--- config.mk ---
export PLATFORM = ihp-sg13g2
export DESIGN_NAME = spram_sweep_tester
export DESIGN_NICKNAME = d
export VERILOG_FILES = /design/src/rtl/spram_sweep_tester.sv
export SDC_FILE = /design/constraint.sdc
export NUM_CORES = 1
export LEC_CHECK = 0
export ABC_AREA = 1
export BUFFER_PORTS_ARGS = -buffer_cell sg13g2_buf_2
export CELL_PAD_IN_SITES_DETAIL_PLACEMENT = 1
export CELL_PAD_IN_SITES_GLOBAL_PLACEMENT = 2
export CORE_MARGIN = 20
export CORE_UTILIZATION = 34
export CTS_BUF_LIST = sg13g2_buf_8
export DETAILED_ROUTE_END_ITERATION = 10
export PLACE_DENSITY = 0.85
export SYNTH_ARGS = -nofsm -noshare
export SYNTH_HDL_FRONTEND = slang
export SYNTH_SLANG_ARGS = --single-unit
--- constraint.sdc ---
create_clock -name clk -period 1.2 [get_ports clk]
set_input_delay 0.18 -clock clk [delete_from_list [all_inputs] [get_ports clk]]
set_output_delay 0.18 -clock clk [all_outputs]
set_load 0.05 [all_outputs]
--- src/rtl/spram_sweep_tester.sv ---
// Address sweeper for a single-port RAM: fills 0..DEPTH-1 with a seeded pattern, optionally reads back and counts mismatches.
// Optional macro SWEEP_CHECKER_EN: invert the pattern on odd addresses (checkerboard).
module spram_sweep_tester #(
   parameter int DATA_W = 8,
   parameter int ADDR_W = 4,
   parameter int DEPTH  = 10,
   parameter int DIV    = 10,
   parameter int RD_LAT = 1,
   parameter int ERR_W  = 8
) (
   input  logic              clk,
   input  logic              rst,
   input  logic              start,
   input  logic              mode,
   input  logic [DATA_W-1:0] seed,
   output logic              busy,
   output logic              done,
   output logic              pass,
   output logic [ERR_W-1:0]  err_count,
   output logic              ram_we,
   output logic              ram_re,
   output logic [ADDR_W-1:0] ram_addr,
   output logic [DATA_W-1:0] ram_wdata,
   input  logic [DATA_W-1:0] ram_rdata
);

   localparam int                CTR_W   = (DIV > 1) ? $clog2(DIV) : 1;
   localparam logic [CTR_W-1:0]  CTR_TOP = CTR_W'(DIV - 1);
   localparam logic [ADDR_W-1:0] LAST    = ADDR_W'(DEPTH - 1);

   typedef enum logic [2:0] {S_IDLE, S_WRITE, S_READ, S_DRAIN, S_DONE} state_t;

   state_t                        state;
   logic [CTR_W-1:0]              ctr;
   logic                          tick;
   logic                          mode_q;
   logic [DATA_W-1:0]             seed_q;
   logic [ADDR_W-1:0]             addr_inc;
   logic [RD_LAT:1]               vld_pipe;
   logic [RD_LAT:1][DATA_W-1:0]   exp_pipe;
   logic                          mismatch;
   logic                          drain_ok;
   logic [ERR_W-1:0]              err_next;

   function automatic logic [DATA_W-1:0] pat(input logic [DATA_W-1:0] s,
                                             input logic [ADDR_W-1:0] a);
      logic [DATA_W-1:0] p;
      p = s + DATA_W'(a);
`ifdef SWEEP_CHECKER_EN
      if (a[0]) p = ~p;
`endif
      return p;
   endfunction

   // Strobes decode registered state and counter so the access lands in the tick cycle itself.
   assign tick     = (ctr == CTR_TOP);
   assign ram_we   = (state == S_WRITE) && tick;
   assign ram_re   = (state == S_READ) && tick;
   assign addr_inc = ram_addr + ADDR_W'(1);

   always_comb begin
      mismatch = vld_pipe[RD_LAT] && (ram_rdata != exp_pipe[RD_LAT]);
      err_next = (mismatch && !(&err_count)) ? err_count + ERR_W'(1) : err_count;
      // Ready to finish once only the stage being compared this cycle is still in flight.
      drain_ok = 1'b1;
      for (int k = 1; k < RD_LAT; k++)
         if (vld_pipe[k]) drain_ok = 1'b0;
   end

   always_ff @(posedge clk) begin
      if (rst) begin
         state     <= S_IDLE;
         busy      <= 1'b0;
         done      <= 1'b0;
         pass      <= 1'b0;
         err_count <= '0;
         ram_addr  <= '0;
         ram_wdata <= '0;
         ctr       <= '0;
         mode_q    <= 1'b0;
         seed_q    <= '0;
         vld_pipe  <= '0;
         exp_pipe  <= '0;
      end else begin
         done        <= 1'b0;
         err_count   <= err_next;
         vld_pipe[1] <= ram_re;
         exp_pipe[1] <= pat(seed_q, ram_addr);
         for (int k = 2; k <= RD_LAT; k++) begin
            vld_pipe[k] <= vld_pipe[k-1];
            exp_pipe[k] <= exp_pipe[k-1];
         end
         if (state == S_WRITE || state == S_READ)
            ctr <= tick ? '0 : ctr + CTR_W'(1);

         case (state)
            S_IDLE: begin
               if (start) begin
                  mode_q    <= mode;
                  seed_q    <= seed;
                  err_count <= '0;
                  pass      <= 1'b0;
                  busy      <= 1'b1;
                  ctr       <= '0;
                  ram_addr  <= '0;
                  ram_wdata <= pat(seed, '0);
                  state     <= S_WRITE;
               end
            end
            S_WRITE: begin
               if (tick) begin
                  if (ram_addr == LAST) begin
                     if (mode_q) begin
                        ram_addr <= '0;
                        state    <= S_READ;
                     end else begin
                        done  <= 1'b1;
                        pass  <= (err_next == '0);
                        state <= S_DONE;
                     end
                  end else begin
                     ram_addr  <= addr_inc;
                     ram_wdata <= pat(seed_q, addr_inc);
                  end
               end
            end
            S_READ: begin
               if (tick) begin
                  if (ram_addr == LAST) state <= S_DRAIN;
                  else                  ram_addr <= addr_inc;
               end
            end
            S_DRAIN: begin
               if (drain_ok) begin
                  done  <= 1'b1;
                  pass  <= (err_next == '0);
                  state <= S_DONE;
               end
            end
            S_DONE: begin
               busy  <= 1'b0;
               state <= S_IDLE;
            end
            default: state <= S_IDLE;
         endcase
      end
   end

endmodule

==> metrics, run 1 <==
switching share of power 34.0%; Die Y about 160 um; crit path launch type flip-flop; critical path depth 14; layout cell share with drive strength beyond 1 30.7%; DR WL/cell 22.9 um; Antenna Nets Post-Route 0; Post-Synthesis Cells 313; # IOs 45; Vias/cell between 5 and 6; crit path max-delay cell type dfrbpq_2; first-pass GRT wire length ~17,000 um; # diodes 0; Leak Pwr 386 nW; P&R area growth vs syn 45.0%; Top Usage Layer GRT Metal2; WP buf/inv 3; Initial Util a little over a third; min Tclk post-route 1370 ps; Metal3 Track Usage GR under 10%; largest net degree at the start of global routing 9; maximum clock path buffer count 2; gr ovfl total 0; die area 0.0248 mm^2; number of max-cap violations 0; Worst slew margin between 90 and 100%; CP Capture Type flip-flop; CP max stage delay 200 ps; critical path class reg2reg; failing checks negative setup slack; CP dominant cell by count nand2_2; CTS buffer count 9; fill count 969; Worst Clk Skew 3.43 ps; antenna violations before repair 0; Tot GR Track Use 6.30%; crit-path cells buf_2 > inv_4 > nand2_1 > a21oi_2 > nand2_1 > nand3b_1 > nand2b_1 > nand2_2 > nand2_2 > nor2_2 > inv_2 > nand2_2 > nand3_1 > a21oi_1; Cell Int Power 4.27 mW; Worst EP arrival 1420 ps; Site Rows 30; DR vias around 2,700; clock share of power 15.6%; worst path required time 1250 ps; TritonCTS Sinks 48; dpl cell area ~0.006 mm^2; final wirelength 12,000 um; vias in the first global route 2,751; Final Core Density 51.3%; max-fanout violation count 0; post-synth cell types 28; htree depth 3; CTS tree built; Die W 158 um; Core ar. between 0.01 and 0.015 mm^2; Metal4 Use GR 0%; Post-DP HPWL 8850 um; post-synthesis register bit count 48; Clock Latency Late Sink between 150 and 200 ps; setup violators final 19; Max Freq 730 MHz; Setup WS post-layout -169 ps; DRC Markers 0; Hold WC Path Type in2reg; sequential area share after synthesis between 50 and 60%; maximum VDD drop 7.00 mV; outcome finished with violations; tap cell count 0; CTS root buf buf_8; CTS clk-pin slew, worst paths 30 ps; design area approximately 0.0068 mm^2; Avg Inst Size Synth 15.0 um^2; pre-CTS setup slack -181 ps; hold depth 3; final cycle utilization of the critical path 114%; Initial DRT Pass Iterations 4; YS warnings 1; RSZ-0062 raised after global routing yes; Slew Viols, Final 0; PwrDens 950 mW/mm^2; Net Switching 2.20 mW; Routability Congestion 0.488; reg2reg path depth 14; Comb pwr share roughly two fifths; Synth Cell Area between 0.004 and 0.005 mm^2; final hold vios 0; GR Layer Usage Metal2 16.4%; Nets 539; Starting DRT DRC Count 140; share of power burned in registers 44.5%; hold buffer count at cts 0; Port Buffers 44; Top Family by Delay on Critical Path simple AND/OR/NAND/NOR gates; worst-margin pin slew 209 ps; crit path max fanout 3
[cell usage after synthesis, drive strengths merged]
cell type | instances | share of area, %
a21o | 1 | 0.27
nand4 | 1 | 0.23
nand2b | 5 | 1.1
nand3 | 15 | 2.9
nor4 | 1 | 0.23
nor2 | 35 | 6.0
a21oi | 45 | 8.8
dfrbpq | 48 | 50
and2 | 9 | 1.7
nand2 | 40 | 6.8
inv | 32 | 3.9
nor3 | 15 | 2.9
nand3b | 1 | 0.27
and3 | 2 | 0.54
xor2 | 2 | 0.62
tiehi | 1 | 0.15
xnor2 | 17 | 5.3
buf | 8 | 1.3
nor2b | 9 | 1.9
o21ai | 26 | 5.0
[worst register-to-register path, stage by stage, from the launching register on]
cell and delay (ps):
dfrbpq_2 200, buf_2 100, inv_4 30, nand2_1 50
a21oi_2 70, nand2_1 40, nand3b_1 130, nand2b_1 150
nand2_2 50, nand2_2 60, nor2_2 90, inv_2 50
nand2_2 30, nand3_1 90, a21oi_1 100
[layer usage]
metal / routed length (um) / vias up
Metal3: 4770 / 31
Metal4: 185 / 0
Metal5: 0 / -
Metal1: - / 1435
Metal2: 7060 / 1191
[kinds of logic (layout without fill, tap and decap cells)]
kind of cell	Yosys count	count (layout)	synth area share [%]
and+or+nand+nor	133	133	24.6
AOI/OAI and AO/OA	72	72	14.1
DFF	48	48	50.1
buffers and inverters	40	204	5.21
xor gates and xnor gates	19	19	5.87
other	1	48	0.154
[state kept, by name (all words and copies together), names as in the netlist, 3 cells and up]
name and cells:
err_count 8, seed_q 8, ctr 4, exp_pipe 8, state 3, ram_addr 4, ram_wdata 8
[through the flow]
stage | hold slack (ps) | power (mW) | std cells | setup TNS [ps]
floorplan | 276 | 4.24 | 360 | -472
global placement | 296 | 5.05 | 479 | -418
detailed placement | 305 | 5.12 | 479 | -1180
CTS | 182 | 6.26 | 505 | -471
global route | 180 | 6.83 | 524 | -4090
finish | 188 | 6.47 | 524 | -1740
[placed cells by master (no fill, tap or decap), drive strengths merged]
cell type | synthesis | routed
nand3 | 15 | 15
nor2b | 9 | 9
o21ai | 26 | 26
a21o | 1 | 1
nand2 | 40 | 40
buf | 8 | 165
dfrbpq | 48 | 48
nor2 | 35 | 35
nand4 | 1 | 1
and2 | 9 | 9
a21oi | 45 | 45
tiehi | 1 | 48
and3 | 2 | 2
xor2 | 2 | 2
nand3b | 1 | 1
xnor2 | 17 | 17
nand2b | 5 | 5
nor3 | 15 | 15
inv | 32 | 39
nor4 | 1 | 1
[final timing paths]
check | from | endpoint | slack (ps)
worst min-delay path | seed[2] | seed_q[2] | 190
worst min register to register | pass | pass | 310
worst max-delay path | ram_addr[0] | ram_wdata[6] | -170
worst max register to register | ram_addr[0] | ram_wdata[6] | -170
[power by group through the flow]
stage	Clock [mW]	Combinational (mW)	Sequential [mW]
detailed placement	0	2.23	2.89
global route	1.11	2.82	2.91
finish	1.01	2.58	2.88
floorplan	0	1.08	3.16
CTS	1.04	2.35	2.87
global placement	0	2.17	2.88
[timing repair]
item                                    in CTS  in global routing
endpoints found under the setup margin      23                 34
resized for setup                           18                 54
pin swaps                                   24                 28
setup buffers                               13                 25
[area by class of cell]
class,count,area [um^2],area share (%)
sequential,48,2380,34.9
multi-input combinational,224,2310,33.9
timing repair buffer,156,1320,19.5
tie,48,348,5.12
clock buffer,9,212,3.12
inverter,32,203,2.98
clock inverter,7,38.1,0.560
Note: power is estimated with default switching activity, not from simulation.
==> run 2, diff against run 1 <==
Settings changed: CORE_ASPECT_RATIO set to 1.25, GPL_TIMING_DRIVEN set to 0.
==> metrics, run 2 (synthesis gave the netlist of run 1 again) <==
critical path class reg2reg; WP buf/inv 1; maximum VDD drop 9.04 mV; crit path launch type flip-flop; Die Y 171 um; Leak Pwr roughly 410 nW; first-pass GRT wire length 16,900 um; crit path max-delay cell type dfrbpq_2; die area 0.0249 mm^2; layout cell share with drive strength beyond 1 32.9%; final wirelength 11,700 um; Top Family by Delay on Critical Path simple AND/OR/NAND/NOR gates; htree depth 3; PwrDens about 1000 mW/mm^2; hold buffer count at cts 0; Hold WC Path Type in2reg; antenna violations before repair 0; Antenna Nets Post-Route 0; tap cell count 0; worst path required time 1250 ps; maximum clock path buffer count 2; Core ar. 0.0134 mm^2; Routability Congestion just over 0.5; Initial DRT Pass Iterations 4; Clock Latency Late Sink roughly 170 ps; failing checks negative setup slack; commonest cells after routing, fill and taps aside 62 x buf_1, 51 x buf_2, 48 x tiehi, 35 x a21oi_1, 32 x dfrbpq_1; # diodes 0; Worst Clk Skew 4.52 ps; crit path max fanout 4; vias in the first global route 2,558; Initial Util around a third; TritonCTS Sinks 48; final hold vios 0; Post-DP HPWL 7890 um; outcome finished with violations; worst-margin pin slew about 270 ps; Vias/cell 5.30; Port Buffers 43; CTS clk-pin slew, worst paths about 30 ps; CTS buffer count 9; max-fanout violation count 0; CP max stage delay 200 ps; Fin Hold WS 183 ps; fill count 977; largest net degree at the start of global routing 9; CTS tree built; commonest non-fill, non-tap cell in the layout buf_1; total power draw about 6.7 mW; gr ovfl total 0; DR WL/cell approximately 24 um; # IOs 45; Starting DRT DRC Count 88; crit-path cells buf_1 > nand3_1 > nand2_2 > a21oi_2 > nor2b_2 > nand2b_2 > nor2_2 > nand2_2 > nor2_2 > nand2_2 > nor2_2 > nand3_1 > a21oi_1; CP Capture Type flip-flop; DR vias 2,606; CTS root buf buf_8; RSZ-0062 raised after global routing yes; DRC Markers 0; Nets a little over 500; Worst EP arrival 1390 ps; Worst slew margin around nine tenths; number of max-cap violations 0; min Tclk post-route about 1300 ps; final cycle utilization of the critical path 112%; Die W 145 um; Site Rows 34; P&R area growth vs syn 42.2%; Setup WS post-layout -142 ps; Slew Viols, Final 0; Tot GR Track Use 6.19%; Max Freq roughly 750 MHz; setup violators final 15
run 2: worst paths after layout:
check	start	end	slack, ps	cells past startpoint
worst max-delay path	state[1]	pass	-140	13
worst min-delay path	seed[2]	seed_q[2]	180	3
worst max register to register	state[1]	pass	-140	13
worst min register to register	ram_wdata[3]	ram_wdata[3]	310	2
run 2: through the flow:
stage	TNS [ps]	cell area [um^2]	worst slack (ps)	cells	utilization (%)
2_1_floorplan	-472	5080	-134	360	-
3_3_place_gp	-4320	5470	-321	403	40.7
3_5_place_dp	-7070	5520	-518	410	41.0
4_1_cts	-733	6180	-131	460	46.0
5_1_grt	-3270	6680	-306	492	49.7
6_report	-1450	6680	-142	492	49.7
run 2: where the power goes:
group	total [mW]	internal, mW	switching [mW]
clock network	0.984	0.567	0.417
registers	2.90	2.72	0.179
logic	2.81	1.15	1.65
total	6.69	4.44	2.25
run 2: tightest hold or removal path: cells and delay by family:
kind	cells	cell delay, ps
AO/OA/AOI/OAI	1	50
buffers and inverters	2	90
run 2: area by class of cell:
cell class                      instances  area, um^2  area share [%]
Buffer                                  7        83.5            1.25
Inverter                               32         205            3.07
Tie cell                               48         348            5.22
Timing Repair Buffer                  118        1120            16.7
Sequential cell                        48        2380            35.6
Clock buffer                            9         212            3.18
Multi-Input combinational cell        224        2300            34.4
Clock inverter                          6        32.7           0.489
run 2: metal layers:
metal	global-route usage [%]	vias up	routed length, um
Metal1	-	1375	-
Metal2	18.1	1179	6860
Metal4	0	0	448
Metal5	0	-	0
Metal3	8.13	52	4400
run 2: repair_timing:
item                       CTS  global route
setup endpoints to repair   33            35
setup buffers               36            36
pin swaps                   16            31
resized for setup           34            51
==> run 3, diff against run 2 <==
Settings changed: SETUP_SLACK_MARGIN set to 0.15.
==> metrics, run 3 (synthesis gave the netlist of run 1 again) <==
outcome finished with violations; failing checks negative setup slack; final wirelength 13,900 um; first-pass GRT wire length 19,400 um; Post-DP HPWL 7870 um; Die Y 171 um; critical path class reg2reg; CTS tree built; antenna violations before repair 0; Initial Util about a third; number of max-cap violations 0; # diodes 0; Worst slew margin between 80% and 90%; Initial DRT Pass Iterations 4; Worst Clk Skew 5.31 ps; commonest cells after routing, fill and taps aside 86 x buf_1, 78 x buf_2, 48 x tiehi, 34 x dfrbpq_1, 33 x a21oi_1; # IOs 45; setup violators final 25; maximum clock path buffer count 2; PwrDens 977 mW/mm^2; Clock Latency Late Sink between 150 and 200 ps; TritonCTS Sinks between 40 and 50; Die W 145 um; min Tclk post-route 1510 ps; pre-CTS setup slack -386 ps; worst-margin pin slew 289 ps; P&R area growth vs syn 56.0%; CTS clk-pin slew, worst paths 30 ps; Routability Congestion slightly above 0.5; Port Buffers 43; crit path max fanout 2; Tot GR Track Use 7.07%; crit path launch type flip-flop; gr ovfl total 0; final hold vios 0; Worst EP arrival 1570 ps; Core ar. 0.0134 mm^2; CP Capture Type flip-flop; Final Core Density 54.5%; htree depth 3; Max Freq between 600 and 700 MHz; RSZ-0062 raised after global routing yes; fill count 965; CTS root buf buf_8; Setup WS post-layout -315 ps; vias in the first global route 2,942; Routed Metal2 length 8230 um; final cycle utilization of the critical path 126%; Nets 563; DR vias roughly 2,900; Routed Metal4 length 590 um; max-fanout violation count 0; DRC Markers 0; dpl cell area 0.00554 mm^2; Leak Pwr between 300 and 400 nW; Vias/cell 5.29; Site Rows 34; Slew Viols, Final 0; Hold WC Path Type in2reg; Antenna Nets Post-Route 0; worst path required time ~1300 ps; largest net degree at the start of global routing 9; design area 0.00733 mm^2; Starting DRT DRC Count 151; CTS buffer count 9; die area approximately 0.025 mm^2; layout cell share with drive strength beyond 1 a little under 40%; tap cell count 0; commonest non-fill, non-tap cell in the layout buf_1; DR WL/cell 25.4 um; maximum VDD drop approximately 17 mV; DR WL Metal3 5090 um
-- run 3: changes by cell type in the layout (fill, tap and decap cells not counted), moves of 3 or more --
cell     delta
buf_1      +24
nor3_1      -6
nor3_2      +6
nand2_2     +6
buf_8       +3
nor2_1      -3
buf_2      +27
nor2_2      +3
nand2_1     -6
-- run 3: metrics by stage --
| stage | TNS (ps) | total power [mW] | hold WS (ps) | std cells |
|---|---|---|---|---|
| 5_1_grt | -5830 | 7.50 | 179 | 548 |
| 6_report | -3340 | 7.16 | 181 | 548 |
| 3_3_place_gp | -2990 | 4.77 | 293 | 403 |
| 2_1_floorplan | -473 | 4.26 | 276 | 360 |
| 4_1_cts | -1220 | 6.47 | 178 | 527 |
| 3_5_place_dp | -4230 | 4.85 | 298 | 410 |
-- run 3: what timing repair did --
action	CTS	global route
setup buffers	101	21
hold endpoints to repair	0	0
gates resized for setup	63	71
gates cloned	0	0
endpoints found under the setup margin	42	42
hold buffers	0	0
pin swaps	38	34
-- run 3: worst paths after layout --
check	slack, ps	cells after the start	start	end
min reg2reg	310	2	pass	pass
min	180	3	seed[2]	seed_q[2]
max	-310	17	ram_addr[0]	ram_addr[2]
max reg2reg	-310	17	ram_addr[0]	ram_addr[2]
-- run 3: worst max-delay path: stages, from the launching register on --
cell	delay, ps
dfrbpq_2	210
nand2_2	70
inv_2	50
buf_2	80
buf_2	70
buf_2	70
buf_2	70
buf_2	80
buf_2	70
buf_2	70
buf_2	60
buf_2	60
buf_2	60
buf_2	70
buf_2	70
buf_2	70
a21oi_2	60
nor3_2	80
-- run 3: layout make-up --
cell class,instances,area (um^2),area share (%)
multi-input combinational,224,2390,32.7
sequential,48,2380,32.4
timing repair buffer,172,1640,22.4
tie,48,348,4.75
inverter,32,223,3.05
clock buffer,9,212,2.90
buffer,8,94.3,1.29
clock inverter,7,38.1,0.520
-- run 3: metal layers --
layer	track usage, %	vias to the layer above	share of wire [%]
Metal3	9.29	88	37
Metal4	0.306	0	4.2
Metal1	-	1486	-
Metal5	0	-	0
Metal2	20.3	1326	59
-- run 3: where the power goes --
part           switching, mW  internal, mW
logic                   1.84          1.40
registers              0.199          2.72
clock network          0.432         0.570
